==> src/rtl/elevator_pkg.sv <==
//------------------------------------------------------------------------------
// Module   : elevator_pkg
// Brief    : Shared encodings for the elevator dispatcher slice.
// Revision : 1.0 - initial release
//------------------------------------------------------------------------------
`default_nettype none

package elevator_pkg;

    typedef logic [1:0] dir_t;

    localparam logic ON    = 1'b1;
    localparam logic OFF   = 1'b0;
    localparam logic OPEN  = 1'b1;
    localparam logic CLOSE = 1'b0;
    localparam logic MOVE  = 1'b1;
    localparam logic HOLD  = 1'b0;

    localparam logic [1:0] STOP   = 2'b00;
    localparam logic [1:0] UP     = 2'b10;
    localparam logic [1:0] DOWN   = 2'b01;
    localparam logic [1:0] UPDOWN = 2'b11;

endpackage

`default_nettype wire

==> src/rtl/elevator_request_latch.sv <==
//------------------------------------------------------------------------------
// Module   : elevator_request_latch
// Brief    : Pending hall/car call registers with clear-on-door-open and
//            above/below call summaries relative to the current floor.
// Revision : 1.0 - initial release
//------------------------------------------------------------------------------
`default_nettype none

module elevator_request_latch #(
    parameter int FLOORS     = 7,
    parameter int FW         = 3,
    parameter int PARK_FLOOR = 1
) (
    input  logic                clk,
    input  logic                reset,
    input  logic                enable,
    input  logic [FW-1:0]       currentFloor,
    input  logic [2*FLOORS-1:0] floorButton,
    input  logic [FLOORS-1:0]   internalButton,
    input  logic                clear_en,
    input  logic [1:0]          direction,
    input  logic                park_set,
    output logic [2*FLOORS-1:0] hallPending,
    output logic [FLOORS-1:0]   carPending,
    output logic                anyUpper,
    output logic                anyLower,
    output logic                here_car,
    output logic                here_up,
    output logic                here_down
);
    import elevator_pkg::*;

    logic [FLOORS-1:0]   w_here;
    logic [FLOORS-1:0]   w_above;
    logic [FLOORS-1:0]   w_below;
    logic [FLOORS-1:0]   w_floor_any;
    logic [FLOORS-1:0]   w_car_clr;
    logic [FLOORS-1:0]   w_park_vec;
    logic [FLOORS-1:0]   w_up_here;
    logic [FLOORS-1:0]   w_dn_here;
    logic [2*FLOORS-1:0] w_hall_set;
    logic [2*FLOORS-1:0] w_hall_clr;
    logic                w_clr_up;
    logic                w_clr_dn;

    // A STOP car serves both hall directions at the open door.
    assign w_clr_up = clear_en && (direction == UP   || direction == STOP);
    assign w_clr_dn = clear_en && (direction == DOWN || direction == STOP);

    for (genvar f = 1; f <= FLOORS; f++) begin : g_floor
        assign w_here[f-1]       = (currentFloor == FW'(f));
        assign w_above[f-1]      = (FW'(f) > currentFloor);
        assign w_below[f-1]      = (FW'(f) < currentFloor);
        assign w_floor_any[f-1]  = carPending[f-1] | hallPending[2*f-1] | hallPending[2*f-2];
        assign w_car_clr[f-1]    = clear_en & w_here[f-1];
        assign w_hall_clr[2*f-1] = w_clr_up & w_here[f-1];
        assign w_hall_clr[2*f-2] = w_clr_dn & w_here[f-1];
        // No UP call exists at the top floor, no DOWN call at floor 1.
        assign w_hall_set[2*f-1] = (f != FLOORS) & floorButton[2*f-1];
        assign w_hall_set[2*f-2] = (f != 1) & floorButton[2*f-2];
        assign w_park_vec[f-1]   = park_set & (f == PARK_FLOOR);
        assign w_up_here[f-1]    = hallPending[2*f-1] & w_here[f-1];
        assign w_dn_here[f-1]    = hallPending[2*f-2] & w_here[f-1];
    end

    assign anyUpper  = |(w_floor_any & w_above);
    assign anyLower  = |(w_floor_any & w_below);
    assign here_car  = |(carPending & w_here);
    assign here_up   = |w_up_here;
    assign here_down = |w_dn_here;

    always_ff @(posedge clk or posedge reset) begin
        if (reset) begin
            hallPending <= '0;
            carPending  <= '0;
        end else if (enable) begin
            hallPending <= (hallPending | w_hall_set) & ~w_hall_clr;
            carPending  <= (carPending | internalButton | w_park_vec) & ~w_car_clr;
        end
    end

endmodule

`default_nettype wire

==> src/rtl/elevator_dispatcher.sv <==
//------------------------------------------------------------------------------
// Module   : elevator_dispatcher
// Brief    : Direction FSM, stop decision, idle parking and floor error flag
//            for a single car.
// Revision : 1.0 - initial release
//------------------------------------------------------------------------------
`default_nettype none

module elevator_dispatcher #(
    parameter int FLOORS     = 7,
    parameter int FW         = 3,
    parameter int PARK_FLOOR = 1,
    parameter int PARK_DELAY = 64
) (
    input  logic                clk,
    input  logic                reset,
    input  logic                enable,
    input  logic [FW-1:0]       currentFloor,
    input  logic [2*FLOORS-1:0] floorButton,
    input  logic [FLOORS-1:0]   internalButton,
    input  logic                doorState,
    input  logic                move,
    output logic [1:0]          nextDirection,
    output logic                stopHere,
    output logic [2*FLOORS-1:0] hallPending,
    output logic [FLOORS-1:0]   carPending,
    output logic                floorError
);
    import elevator_pkg::*;

    logic       w_valid;
    logic       w_clear_en;
    logic       w_park_set;
    logic       w_any_pending;
    logic       w_any_upper;
    logic       w_any_lower;
    logic       w_here_car;
    logic       w_here_up;
    logic       w_here_down;
    logic [1:0] w_dir_next;
    logic       w_stop_next;

    assign w_valid       = (currentFloor != '0) && (currentFloor <= FW'(FLOORS));
    assign w_clear_en    = w_valid && (move == HOLD) && (doorState == OPEN);
    assign w_any_pending = (|hallPending) | (|carPending);

    elevator_request_latch #(
        .FLOORS     (FLOORS),
        .FW         (FW),
        .PARK_FLOOR (PARK_FLOOR)
    ) u_latch (
        .clk            (clk),
        .reset          (reset),
        .enable         (enable),
        .currentFloor   (currentFloor),
        .floorButton    (floorButton),
        .internalButton (internalButton),
        .clear_en       (w_clear_en),
        .direction      (nextDirection),
        .park_set       (w_park_set),
        .hallPending    (hallPending),
        .carPending     (carPending),
        .anyUpper       (w_any_upper),
        .anyLower       (w_any_lower),
        .here_car       (w_here_car),
        .here_up        (w_here_up),
        .here_down      (w_here_down)
    );

    always_comb begin
        w_dir_next = STOP;
        case (nextDirection)
            UP:      if (w_any_upper) w_dir_next = UP;   else if (w_any_lower) w_dir_next = DOWN;
            DOWN:    if (w_any_lower) w_dir_next = DOWN; else if (w_any_upper) w_dir_next = UP;
            default: if (w_any_upper) w_dir_next = UP;   else if (w_any_lower) w_dir_next = DOWN;
        endcase
    end

    // An opposite-direction hall call is served only when the car turns here.
    always_comb begin
        w_stop_next = 1'b0;
        case (nextDirection)
            UP:      w_stop_next = w_here_car | w_here_up   | (w_here_down & ~w_any_upper);
            DOWN:    w_stop_next = w_here_car | w_here_down | (w_here_up   & ~w_any_lower);
            default: w_stop_next = w_here_car | w_here_up   | w_here_down;
        endcase
    end

    always_ff @(posedge clk or posedge reset) begin
        if (reset) begin
            nextDirection <= STOP;
            stopHere      <= 1'b0;
            floorError    <= 1'b0;
        end else if (enable) begin
            floorError <= floorError | ~w_valid;
            stopHere   <= w_valid & w_stop_next;
            if (!w_valid) begin
                nextDirection <= STOP;
            end else if ((move == HOLD) && (doorState == CLOSE)) begin
                nextDirection <= w_dir_next;
            end
        end
    end

    if (PARK_DELAY > 0) begin : g_park
        localparam int             IW          = $clog2(PARK_DELAY + 1);
        localparam logic [IW-1:0]  c_park_max  = IW'(PARK_DELAY);
        localparam logic [IW-1:0]  c_park_last = IW'(PARK_DELAY - 1);

        logic [IW-1:0] r_idle;
        logic          w_idle;
        logic          w_fire;

        assign w_idle = (nextDirection == STOP) && !w_any_pending && (doorState == CLOSE);
        // Fires on the cycle the count reaches PARK_DELAY; at the park floor it saturates instead.
        assign w_fire = enable && w_idle && (r_idle == c_park_last)
                        && (currentFloor != FW'(PARK_FLOOR));
        assign w_park_set = w_fire;

        always_ff @(posedge clk or posedge reset) begin
            if (reset) begin
                r_idle <= '0;
            end else if (enable) begin
                if (!w_idle || w_fire) begin
                    r_idle <= '0;
                end else if (r_idle != c_park_max) begin
                    r_idle <= r_idle + IW'(1);
                end
            end
        end
    end else begin : g_no_park
        assign w_park_set = 1'b0;
    end

endmodule

`default_nettype wire

==> config.mk <==
export PLATFORM = ihp-sg13g2
export DESIGN_NAME = elevator_dispatcher
export DESIGN_NICKNAME = d
export VERILOG_FILES = /design/src/rtl/elevator_pkg.sv /design/src/rtl/elevator_request_latch.sv /design/src/rtl/elevator_dispatcher.sv
export SDC_FILE = /design/constraint.sdc
export NUM_CORES = 1
export LEC_CHECK = 0
export ABC_AREA = 1
export BUFFER_PORTS_ARGS = -buffer_cell sg13g2_buf_2
export CAP_MARGIN = 30
export CORE_MARGIN = 25
export CORE_UTILIZATION = 35
export CTS_BUF_LIST = sg13g2_buf_2
export CTS_CLUSTER_SIZE = 5
export DETAILED_ROUTE_END_ITERATION = 10
export SLEW_MARGIN = 20
export SYNTH_ARGS = -nofsm -noshare
export SYNTH_HDL_FRONTEND = slang
export SYNTH_SLANG_ARGS = --single-unit
==> constraint.sdc <==
create_clock -name clk -period 1.4 [get_ports clk]
set_clock_uncertainty 0.15 [all_clocks]
set_input_delay 0.07 -clock clk [delete_from_list [all_inputs] [get_ports clk]]
set_output_delay 0.07 -clock clk [all_outputs]
set_load 0.05 [all_outputs]
After elaboration in Yosys (flattened, before gate mapping). Cells that the tools add are included.

Add/subtract/negate cells: 1. $lt $le $gt $ge: 13. Equal/unequal tests: 13. Muxes and demuxes: 10. Bitwise gates (word level): 74. Reduce and logical (&&, ||, !) cells: 27.

Operator list (number): OR reduction 7 bit (6); AND 1 bit (38); AND 7 bit (3); bitwise OR 1 bit (21); AND 14 bit (1); two-way mux 7 bit (2); inverter 14 bit (1); bitwise OR 14 x 13 -> 14 bit (1); OR reduction 14 bit (1); == test 3 bit (second input constant) (4); > comparator 3 bit (first input constant) (4); two-way mux 2 bit (6); logical AND 1 bit (10); less-than comparator 3 bit (first input constant) (3); adder 7 x 1 -> 7 bit (second input constant) (1); AND 7 x 6 -> 7 bit (1); == test 7 x 6 -> 1 bit (second input constant) (1); != test 7 bit (second input constant) (1); inverter 7 bit (1); bitwise OR 7 x 1 -> 7 bit (1); bitwise OR 7 bit (1); == test 3 x 2 -> 1 bit (second input constant) (2); > comparator 2 x 3 -> 1 bit (first input constant) (2); less-than comparator 2 x 3 -> 1 bit (first input constant) (2); other kinds (16) (24).

Bits in registers: 32. Bits of input ports: 29. Output and inout bits: 25. Logic and storage cells: 144.

Longest topological paths before layout. Gate-level depths: netlist (run 1).

Depth after elaboration: 11. Mapped depth: 12. Mapped depth without buffers: 11.

Cells and area by module. A second synthesis (run 1) with hierarchy kept.

Cell total of the unflattened synthesis: 273. Area, all modules: 3592.1 um^2.

By module, submodules not included: elevator_request_latch (times used 1, cells each 165, area each 2222.3 um^2); elevator_dispatcher (times used 1, cells each 108, area each 1369.9 um^2).

Worst setup path after synthesis (run 1). OpenSTA, ideal clock, no wires.

Path kind: register to register. Start: register u_latch.hallPending[9]. End: register g_park.r_idle[3]. Arrival time: 995 ps. Path slack: 135 ps. Stages on the path, launching flop included: 10. Period minus slack after synthesis: 1265 ps. Cells stage by stage: dfrbpq_1 -> nor3_1 -> nand2_1 -> nor2_1 -> nand2_1 -> a21oi_2 -> nand2_2 -> nand2_2 -> nand2_1 -> nand2_1.

Word-level cells in the longest chain between the ends: 11.

Ends and longest elaborated chain: start: declaration (line elevator_request_latch.sv:23) `output logic [2*FLOORS-1:0] hallPending,`; start signal: assignment (line elevator_request_latch.sv:77) `hallPending <= (hallPending | w_hall_set) & ~w_hall_clr;`; OR reduction 14 bit * (line elevator_dispatcher.sv:45) `assign w_any_pending = (|hallPending) | (|carPending);`; bitwise OR 1 bit * (line elevator_dispatcher.sv:45); logical NOT 1 bit * (line elevator_dispatcher.sv:114) `assign w_idle = (nextDirection == STOP) && !w_any_pending && (doorState == CLOSE);`; logical AND 1 bit * (2 in series) (line elevator_dispatcher.sv:114); logical AND 1 bit (2 in series) (line elevator_dispatcher.sv:116) `assign w_fire = enable && w_idle && (r_idle == c_park_last)`; logical AND 1 bit (line elevator_dispatcher.sv:117) `&& (currentFloor != FW'(PARK_FLOOR));`; logical OR 1 bit * (line elevator_dispatcher.sv:124) `if (!w_idle || w_fire) begin`; nonzero test 2 bit (no line); AND reduction 2 bit (no line); end signal: assignment (line elevator_dispatcher.sv:127) `r_idle <= r_idle + IW'(1);`; end: declaration (line elevator_dispatcher.sv:110) `logic [IW-1:0] r_idle;`.

Mark *: on every way between the ends. The rest lies on a longest branch, timed or not. A chain may end at the register's enable or synchronous reset.

==> results of run 1 <==
[worst min-delay path, delay by kind of cell]
kind	cells	cell delay (ns)
and+or+nand+nor	2	0.12
buffers and inverters	1	0.09
AOI/OAI and AO/OA	1	0.06
[power breakdown]
part / switching, mW / total (mW) / internal, mW
Combinational: 0.231 / 0.364 / 0.133
Clock: 0.209 / 0.334 / 0.126
Sequential: 0.0324 / 1.25 / 1.22
Total: 0.472 / 1.95 / 1.48
[sequential cells by signal, indices dropped and copies added, names as in the netlist]
register	flops
u_latch.hallPending	14
u_latch.carPending	7
nextDirection	2
floorError	1
g_park.r_idle	7
stopHere	1
[timing repair]
| action | CTS | global route |
|---|---|---|
| setup endpoints to repair | 0 | 9 |
| hold endpoints to repair | 20 | 0 |
| resized for setup | 0 | 5 |
| hold buffers | 23 | 0 |
[metrics by stage]
stage                     total power, mW  cells
after floorplan                      1.46    270
after global placement               1.59    338
after detailed placement             1.59    338
after CTS                            1.95    370
after global routing                 2.03    370
final                                1.95    370
[synthesized netlist by cell type]
master	count	area, um2
nand2_1	64	464
xor2_1	1	14.5
a21oi_1	16	145
nor2b_2	1	12.7
buf_2	1	9.07
nand3b_1	2	25.4
nand4_1	8	87.1
a21oi_2	1	14.5
nor2b_1	4	36.3
dfrbpq_1	32	1570
nor2_1	37	269
and2_1	1	9.07
nor3_1	13	118
xnor2_1	2	29.0
buf_1	4	29.0
a22oi_1	17	184
nor3_2	2	32.7
buf_4	1	14.5
a21o_1	1	12.7
nor2_2	2	21.8
nand3_1	11	99.8
inv_1	36	196
o21ai_1	7	63.5
nand2b_1	3	27.2
nand2_2	3	32.7
[cell families after synthesis]
| kind of cell | after synthesis | synth area share [%] |
|---|---|---|
| AO/OA/AOI/OAI | 42 | 12.0 |
| flip-flops | 32 | 44.6 |
| buffers and inverters | 42 | 7.07 |
| XOR/XNOR | 3 | 1.24 |
| AND/OR/NAND/NOR | 151 | 35.1 |
[worst paths after layout]
check	start	to	slack, ns	cells after the start
worst max register to register	nextDirection[1]	u_latch.hallPending[4]	0.11	4
min in group asynchronous	reset	floorError	0.05	2
worst max-delay path	enable	u_latch.hallPending[4]	0.06	7
worst min-delay path	currentFloor[0]	u_latch.hallPending[1]	0.02	4
max in group asynchronous	reset	u_latch.hallPending[13]	0.74	3
worst min register to register	floorError	floorError	0.14	1
[metal layers]
metal   global-route usage [%]  share of wire (%)
Metal5                       0               0.48
Metal4                       0                2.4
Metal3                    9.19                 44
Metal2                    15.0                 53
[final cells by class]
cell class	count	area, um2	share of cell area, %
Sequential cell	32	1570	34.2
Multi-Input combinational cell	196	1740	37.8
Inverter	36	196	4.27
Timing Repair Buffer	97	1010	22.0
Clock buffer	9	81.6	1.78
[cell usage in the layout, fill, tap and decap left out]
cell type	netlist	final
and2_1	1	1
nor2_2	2	2
nand3_1	11	11
a21oi_2	1	1
nor3_2	2	7
nor2b_2	1	1
a21o_1	1	1
nor2b_1	4	4
o21ai_1	7	7
a22oi_1	17	17
nand2_2	3	3
dlygate4sd3_1	0	23
nand4_1	8	8
nand2_1	64	64
xnor2_1	2	2
nor2_1	37	37
nand2b_1	3	3
buf_1	4	21
buf_2	1	62
nor3_1	13	8
inv_1	36	36
a21oi_1	16	16
dfrbpq_1	32	32
xor2_1	1	1
nand3b_1	2	2
==> impl_results.md, run 1 <==
* Outcome: finished clean
* Number of DRC markers in iteration 0 at approximately 130
* Max-fanout violation count at 0
* Final GP Congestion at 0.501
* First-pass GRT wire length at between 10000 and 15000 um
* Vias in the first global route at about 2200
* Maximum capacitance violations at 0
* Worst stage delay on the critical path at roughly 0.37 ns
* Drc violations at 0
* CP top delay family: buffers and inverters
* Core box area at ~9800 um2
* Final Cycle Share at a little over nine tenths
* Post-synth cell types at 25
* Largest net degree at the start of global routing at 9
* Initial antenna violation count at 0
* Mapped Cells at 270
* Die span in y at around 150 um
* Util after Layout at 47.0%
* Worst path required time at around 1.4 ns
* WHS at ~0.017 ns
* Critical Path End Type: register
* Detailed Route WL at roughly 9300 um
* Initial Util at a little over a third
* CTS Buffer Depth at 2
* CP Buf/Inv Count at 5
* Ant diodes at 0
* Fmax at about 750 MHz
* Clk root buf: buf_2
* Final hold vios at 0
* Final setup margin at 0.0599 ns
* Final net count at between 400 and 500
* DP Wirelength at roughly 7200 um
* I/O Buffers at between 50 and 60
* DR pass1 iterations at 4
* Setup Fix Bufs, Post-CTS at 0
* Max IR drop VDD at 5040 uV
* Area grow syn2layout at 30.5%
* Placed instance area at just over 4000 um2
* Worst min-delay path class: input pin to register
* Netlist Area Pre-Place at approximately 3500 um2
* Critical-path maximum fanout at 8
* Die area at roughly 23000 um2
* Proportion of layout cells with a drive suffix above 1 at ~21%
* Sequential share of the synthesized area at approximately 45%
* Crit path time final at around 1.3 ns
* Clock sinks at 32
* Number of CTS-inserted buffers at 9
* Die width at ~150 um
* Vias/cell at between 5 and 6
* Crit-path slowest cell: dlygate4sd3_1
* Worst rel slew slack at a little under 90%
* Metal3 Wirelength at around 4000 um
* GR Overflow Total at 0
* Number of H-tree levels at 3
* Register bit total from synthesis at 32
* CP Class: input pin to register
* Post-DRT Antenna Nets at 0
* Slew Viols, Final at 0
* Routed vias at between 2000 and 2500
* Post-place setup slack at 0.0634 ns
* Routed Metal2 length at about 4900 um
* WL/cell at ~25 um
* Setup violations, final at 0
* Worst-Margin Slew at 0.275 ns
* Io pins at between 50 and 60
* Site Rows at 26
* Filler Cell Count at ~620
* Metal4 wire len at 225 um
* Mapped Nets at ~300
* Crit-path cells: dlygate4sd3_1 -> buf_2 -> buf_1 -> buf_1 -> nand2_1 -> a22oi_1 -> dlygate4sd3_1
* Arrival time at the worst endpoint at 1.32 ns
* Worst skew pair latency at approximately 0.25 ns
* GR Util All Layers at 5.88%
* Reg clk slew, reported paths at around 0.050 ns
* Crit path launch type: input pin
* PD cells at 425 nW/um2
* Syn_area_per_cell at ~13 um2
* Leak at about 340 nW
* Yosys warns at 1
* CTS tree: done
* Total negative slack at 0 ns
* Setup repair after global routing missed its margin: no
* Tap cells at 0
* Final instance area at 4590 um2
No activity file was read; power rests on OpenSTA's default activity.
==> run 2: changes to the inputs <==
- SETUP_SLACK_MARGIN: default -> 0.15
==> impl_results.md, run 2 (synthesis gave the netlist of run 1 again) <==
* Outcome: finished clean
* PD cells at 427 nW/um2 (+0.28%)
* I/O Buffers at 51 (unchanged)
* Max IR drop VDD at 4500 uV (-11%)
* Critical Path End Type: register
* Worst stage delay on the critical path at 0.39 ns (+0.02 ns)
* Largest net degree at the start of global routing at 9 (unchanged)
* Most common cell after layout, fill and taps aside: buf_2
* GR Util All Layers at 6.08% (+0.20 points)
* Vias in the first global route at 2173 (+0.74%)
* Vias/cell at 5.64 (-3.0%)
* Final hold vios at 0 (unchanged)
* Top reg by flops: u_latch.hallPending
* Crit path time final at 1.24 ns (-0.0975 ns)
* Leak at 329 nW (-4.5%)
* Max FFs per register at 14 (unchanged)
* Regs by FF count: u_latch.hallPending: 14 flops, g_park.r_idle: 7 flops, u_latch.carPending: 7 flops
* Setup repair after global routing missed its margin: yes
* DR pass1 iterations at 4 (unchanged)
* Worst path required time at 1.41 ns (+0.03 ns)
* Maximum capacitance violations at 0 (unchanged)
* CTS tree: done
* Core box area at 9770 um2 (unchanged)
* Slew Viols, Final at 0 (unchanged)
* Filler Cell Count at 597 (-2.9%)
* Most used cell, CP: dlygate4sd3_1
* CTS Buffer Depth at 2 (unchanged)
* Initial Util at 36.0% (unchanged)
* Final Cycle Share at 88.8% (-7.0 points)
* Routed vias at 2222 (+3.3%)
* Die span in y at 150 um (unchanged)
* DP Wirelength at 7020 um (-2.3%)
* Final setup margin at 0.157 ns (+0.0975 ns)
* Clk root buf: buf_2
* WL/cell at 24.7 um (-1.6%)
* Number of H-tree levels at 3 (unchanged)
* Io pins at 54 (unchanged)
* Die area at 22600 um2 (unchanged)
* Drc violations at 0 (unchanged)
* Proportion of layout cells with a drive suffix above 1 at 27.9% (+7.4 points)
* Ant diodes at 0 (unchanged)
* Max-fanout violation count at 0 (unchanged)
* Post-DRT Antenna Nets at 0 (unchanged)
* CP top delay family: buffers and inverters
* Area grow syn2layout at 38.4%
* Site Rows at 26 (unchanged)
* Worst min-delay path class: input pin to asynchronous set/reset pin
* Tap cells at 0 (unchanged)
* Final GP Congestion at 0.503 (+0.48%)
* Most frequent cells in the layout: 72 x buf_2, 61 x nand2_1, 36 x inv_1, 34 x nor2_1, 33 x buf_1
* Die width at 150 um (unchanged)
* Fmax at 805 MHz (+7.8%)
* First-pass GRT wire length at 14500 um (+2.8%)
* Crit-path cells: dlygate4sd3_1 -> buf_2 -> nor3_2 -> inv_1 -> nor2_2 -> a22oi_1 -> dlygate4sd3_1
* Reg clk slew, reported paths at 0.07 ns (+0.02 ns)
* CP Class: input pin to register
* Crit path launch type: input pin
* Number of DRC markers in iteration 0 at 240 (+83%)
* Final net count at 419 (+4.5%)
* Worst skew pair latency at 0.26 ns (about the same)
* Total negative slack at 0 ns (unchanged)
* GR Overflow Total at 0 (unchanged)
* Arrival time at the worst endpoint at 1.25 ns (-0.07 ns)
* Worst-Margin Slew at 0.246 ns (-0.0288 ns)
* Worst rel slew slack at 90.2% (+1.1 points)
* Crit-path slowest cell: dlygate4sd3_1
* CP Buf/Inv Count at 4 (-1)
* Clock sinks at 32 (unchanged)
* Initial antenna violation count at 0 (unchanged)
* Detailed Route WL at 9720 um (+4.8%)
* Post-place setup slack at 0.0668 ns (+0.00341 ns)
* Critical-path maximum fanout at 3 (-5)
* Number of CTS-inserted buffers at 9 (unchanged)
* Setup violations, final at 0 (unchanged)
## run 2: changes by cell type in the layout (fill, tap and decap cells not counted), sizes merged
| cell | change |
|---|---|
| buf | +22 |
| dlygate4sd3 | +2 |
## run 2: layout make-up
type	count	area, um2	share of cell area, %
inverters	36	196	4.03
repair buffers	115	1160	23.9
flip-flops and latches	32	1600	32.8
multi-input cells	196	1770	36.4
clock buffers	15	136	2.80
## run 2: worst paths after layout
kind	depth (start not counted)	slack (ns)	start	endpoint
max	7	0.16	move	u_latch.hallPending[5]
min	2	0.008	reset	u_latch.carPending[1]
max reg2reg	9	0.17	g_park.r_idle[1]	u_latch.carPending[0]
min reg2reg	1	0.14	floorError	floorError
max in group asynchronous	3	0.79	reset	u_latch.carPending[5]
min in group clk	6	0.03	doorState	nextDirection[1]
## run 2: timing repair
action                                  4_1_cts  5_1_grt
hold buffers                                 24        1
endpoints found under the setup margin        7       12
hold endpoints to repair                     23        2
setup buffers                                 3       17
gates resized for setup                       3       25
pin swaps                                     0       15
## run 2: per-stage QoR
step / instance area, um2 / power [mW] / hold slack [ns] / util (%) / std cells
2_1_floorplan: 3530 / 1.46 / 0.0389 / - / 270
3_3_place_gp: 4080 / 1.58 / 0.110 / 41.8 / 334
3_5_place_dp: 4080 / 1.59 / 0.112 / 41.8 / 334
4_1_cts: 4660 / 2.07 / 0.00498 / 47.7 / 376
5_1_grt: 4870 / 2.17 / 0.00553 / 49.8 / 394
6_report: 4870 / 2.08 / 0.00796 / 49.8 / 394
## run 2: worst reg2reg max path, stage delays in order, from the launching register on
cell,delay (ns)
dfrbpq_2,0.21
nand2_2,0.07
nor2b_2,0.09
nand3_1,0.13
nor3_2,0.14
buf_1,0.10
nand3b_1,0.08
nand2_1,0.05
nand2_1,0.05
o21ai_1,0.04
## run 2: layer usage
| metal | wire (um) | track usage (%) |
|---|---|---|
| Metal4 | 391 | 0 |
| Metal3 | 4280 | 9.29 |
| Metal2 | 5050 | 15.8 |
| Metal5 | 0 | 0 |
## run 2: power breakdown
part | total (mW) | internal [mW] | switching, mW
Sequential | 1.26 | 1.23 | 0.0364
Clock | 0.447 | 0.207 | 0.240
Combinational | 0.365 | 0.137 | 0.228
==> run 3: changes to the inputs <==
- CTS_CLUSTER_DIAMETER: default -> 100
- clock period: 1.4 -> 1.2 ns (I/O delays scaled with it)
==> impl_results.md, run 3 (synthesis gave the netlist of run 1 again) <==
* GR Overflow Total at 0 (unchanged)
* Outcome: finished with violations
* Setup violations, final at 0 (unchanged)
* CP Buf/Inv Count at 0 (-4)
* Worst rel slew slack at 91.5% (+1.3 points)
* Largest net degree at the start of global routing at 9 (unchanged)
* Core box area at 9770 um2 (unchanged)
* Arrival time at the worst endpoint at 1.18 ns (-0.07 ns)
* DR pass1 iterations at 4 (unchanged)
* Post-place setup slack at -0.0237 ns (-0.0905 ns)
* Worst-Margin Slew at 0.214 ns (-0.0324 ns)
* CTS tree: done
* Clk root buf: buf_2
* Max FFs per register at 14 (unchanged)
* Detailed Route WL at 9370 um (-3.6%)
* Worst stage delay on the critical path at 0.21 ns (-0.18 ns)
* Ant diodes at 0 (unchanged)
* WL/cell at 23.1 um (-6.2%)
* Register Area at 1610 um2 (+1.1%)
* Critical Path End Type: register
* Initial antenna violation count at 0 (unchanged)
* Slew Viols, Final at 0 (unchanged)
* Leak at 318 nW (-3.4%)
* Initial Util at 36.0% (unchanged)
* Max-fanout violation count at 0 (unchanged)
* First-pass GRT wire length at 14800 um (+2.5%)
* Final Cycle Share at approximately 99%
* WHS at -0.113 ns (-0.121 ns)
* CP top delay family: simple AND/OR/NAND/NOR gates
* Tap cells at 0 (unchanged)
* Final GP Congestion at 0.511 (+1.6%)
* Fmax at between 800 and 900 MHz
* Die span in y at 150 um (unchanged)
* Crit-path cells: nor3_2 -> nand2_1 -> nor2_2 -> nand2_2 -> a21oi_2 -> nand2_2 -> nand2_2 -> nand2_1 -> nand2_1
* Site Rows at 26 (unchanged)
* Critical-path maximum fanout at 8 (+5)
* Setup repair after global routing missed its margin: yes
* Max IR drop VDD at 5520 uV (+23%)
* Crit path time final at between 1 and 1.5 ns
* Reg clk slew, reported paths at 0.05 ns (-0.02 ns)
* Die width at 150 um (unchanged)
* Worst path required time at 1.19 ns (-0.22 ns)
* Worst min-delay path class: input pin to register
* Vias in the first global route at 2306 (+6.1%)
* Most frequent cells in the layout: 69 x buf_2, 52 x nand2_1, 44 x buf_1, 30 x nor2_1, 29 x inv_1
* CTS Hold Bufs at 23 (-4.2%)
* Number of CTS-inserted buffers at 9 (unchanged)
* Final hold vios at 3 (+3)
* Routed vias at 2193 (-1.3%)
* I/O Buffers at 51 (unchanged)
* Area grow syn2layout at 44.8%
* Violations in the final reports: hold timing
* DP Wirelength at 7400 um (+5.4%)
* Total negative slack at 0 ns (unchanged)
* Number of H-tree levels at 3 (unchanged)
* Overall power at 2.39 mW (+15%)
* Most common cell after layout, fill and taps aside: buf_2
* GR Util All Layers at 6.17% (+0.086 points)
* Crit-path slowest cell: dfrbpq_2
* PD cells at 470 nW/um2 (+10%)
* CP Class: register to register
* Post-DRT Antenna Nets at 0 (unchanged)
* Proportion of layout cells with a drive suffix above 1 at 35.6% (+7.6 points)
* Clock sinks at 32 (unchanged)
* CTS Buffer Depth at 2 (unchanged)
* Top reg by flops: u_latch.hallPending
* Crit path launch type: register
* Area occupied by multi-input gates at 1830 um2 (+3.3%)
* Die area at 22600 um2 (unchanged)
* Final setup margin at 0.00769 ns (-0.150 ns)
* Vias/cell at 5.41 (-4.0%)
* Drc violations at 0 (unchanged)
* Number of DRC markers in iteration 0 at 183 (-24%)
* Io pins at 54 (unchanged)
* Worst skew pair latency at 0.26 ns (about the same)
* Regs by FF count: u_latch.hallPending: 14 flops, g_park.r_idle: 7 flops, u_latch.carPending: 7 flops
* Maximum capacitance violations at 0 (unchanged)
* Final net count at 433 (+3.3%)
* Filler Cell Count at 606 (+1.5%)
==> run 3: what timing repair did <==
item	4_1_cts	5_1_grt
setup endpoints to repair	11	11
pin swaps	12	16
gates resized for setup	17	16
endpoints found under the hold margin	27	3
setup buffers	8	1
==> run 3: path summary, 6_finish.rpt <==
kind / start / endpoint / slack [ns] / cells after the start
worst max register to register: u_latch.hallPending[4] / g_park.r_idle[1] / 0.008 / 9
worst min-delay path: enable / g_park.r_idle[3] / -0.11 / 3
max in group asynchronous: reset / u_latch.carPending[1] / 0.64 / 3
min in group asynchronous: reset / u_latch.hallPending[2] / 0.07 / 3
worst max-delay path: u_latch.hallPending[4] / g_park.r_idle[1] / 0.008 / 9
worst min register to register: floorError / floorError / 0.14 / 1
==> run 3: area by class of cell <==
cell class                 instances  share of cell area [%]
sequential                        32                    31.7
inverter                          36                    4.24
multi-input combinational        196                    36.0
clock buffer                      12                    2.14
timing repair buffer             129                    25.9
==> run 3: routing by layer <==
| metal | wire [um] | vias up | GRT usage (%) | share of wire (%) |
|---|---|---|---|---|
| Metal4 | 309 | 0 | 0 | 3.3 |
| Metal2 | 4950 | 966 | 16.2 | 53 |
| Metal3 | 4110 | 44 | 9.24 | 44 |
| Metal5 | 0 | - | 0 | 0 |
| Metal1 | - | 1183 | - | - |
==> run 3: where the power goes <==
group	internal, mW	total [mW]	switching, mW
clock network	0.194	0.441	0.247
logic	0.189	0.476	0.287
registers	1.44	1.48	0.0330
==> run 3: per-stage QoR <==
step	util [%]	instance area, um2	hold slack (ns)	cells
CTS	51.4	5020	-0.121	404
detailed placement	45.2	4410	0.0986	361
global route	52.1	5090	-0.138	405
finish	52.1	5090	-0.113	405
floorplan	-	3610	0.0290	270
global placement	45.2	4410	0.0975	361
==> run 3: worst reg2reg max path: cells and delay by family, from the launching register on <==
kind / cells / stage delay, ns
simple gates: 8 / 0.57
compound gates: 1 / 0.16
flops: 1 / 0.21
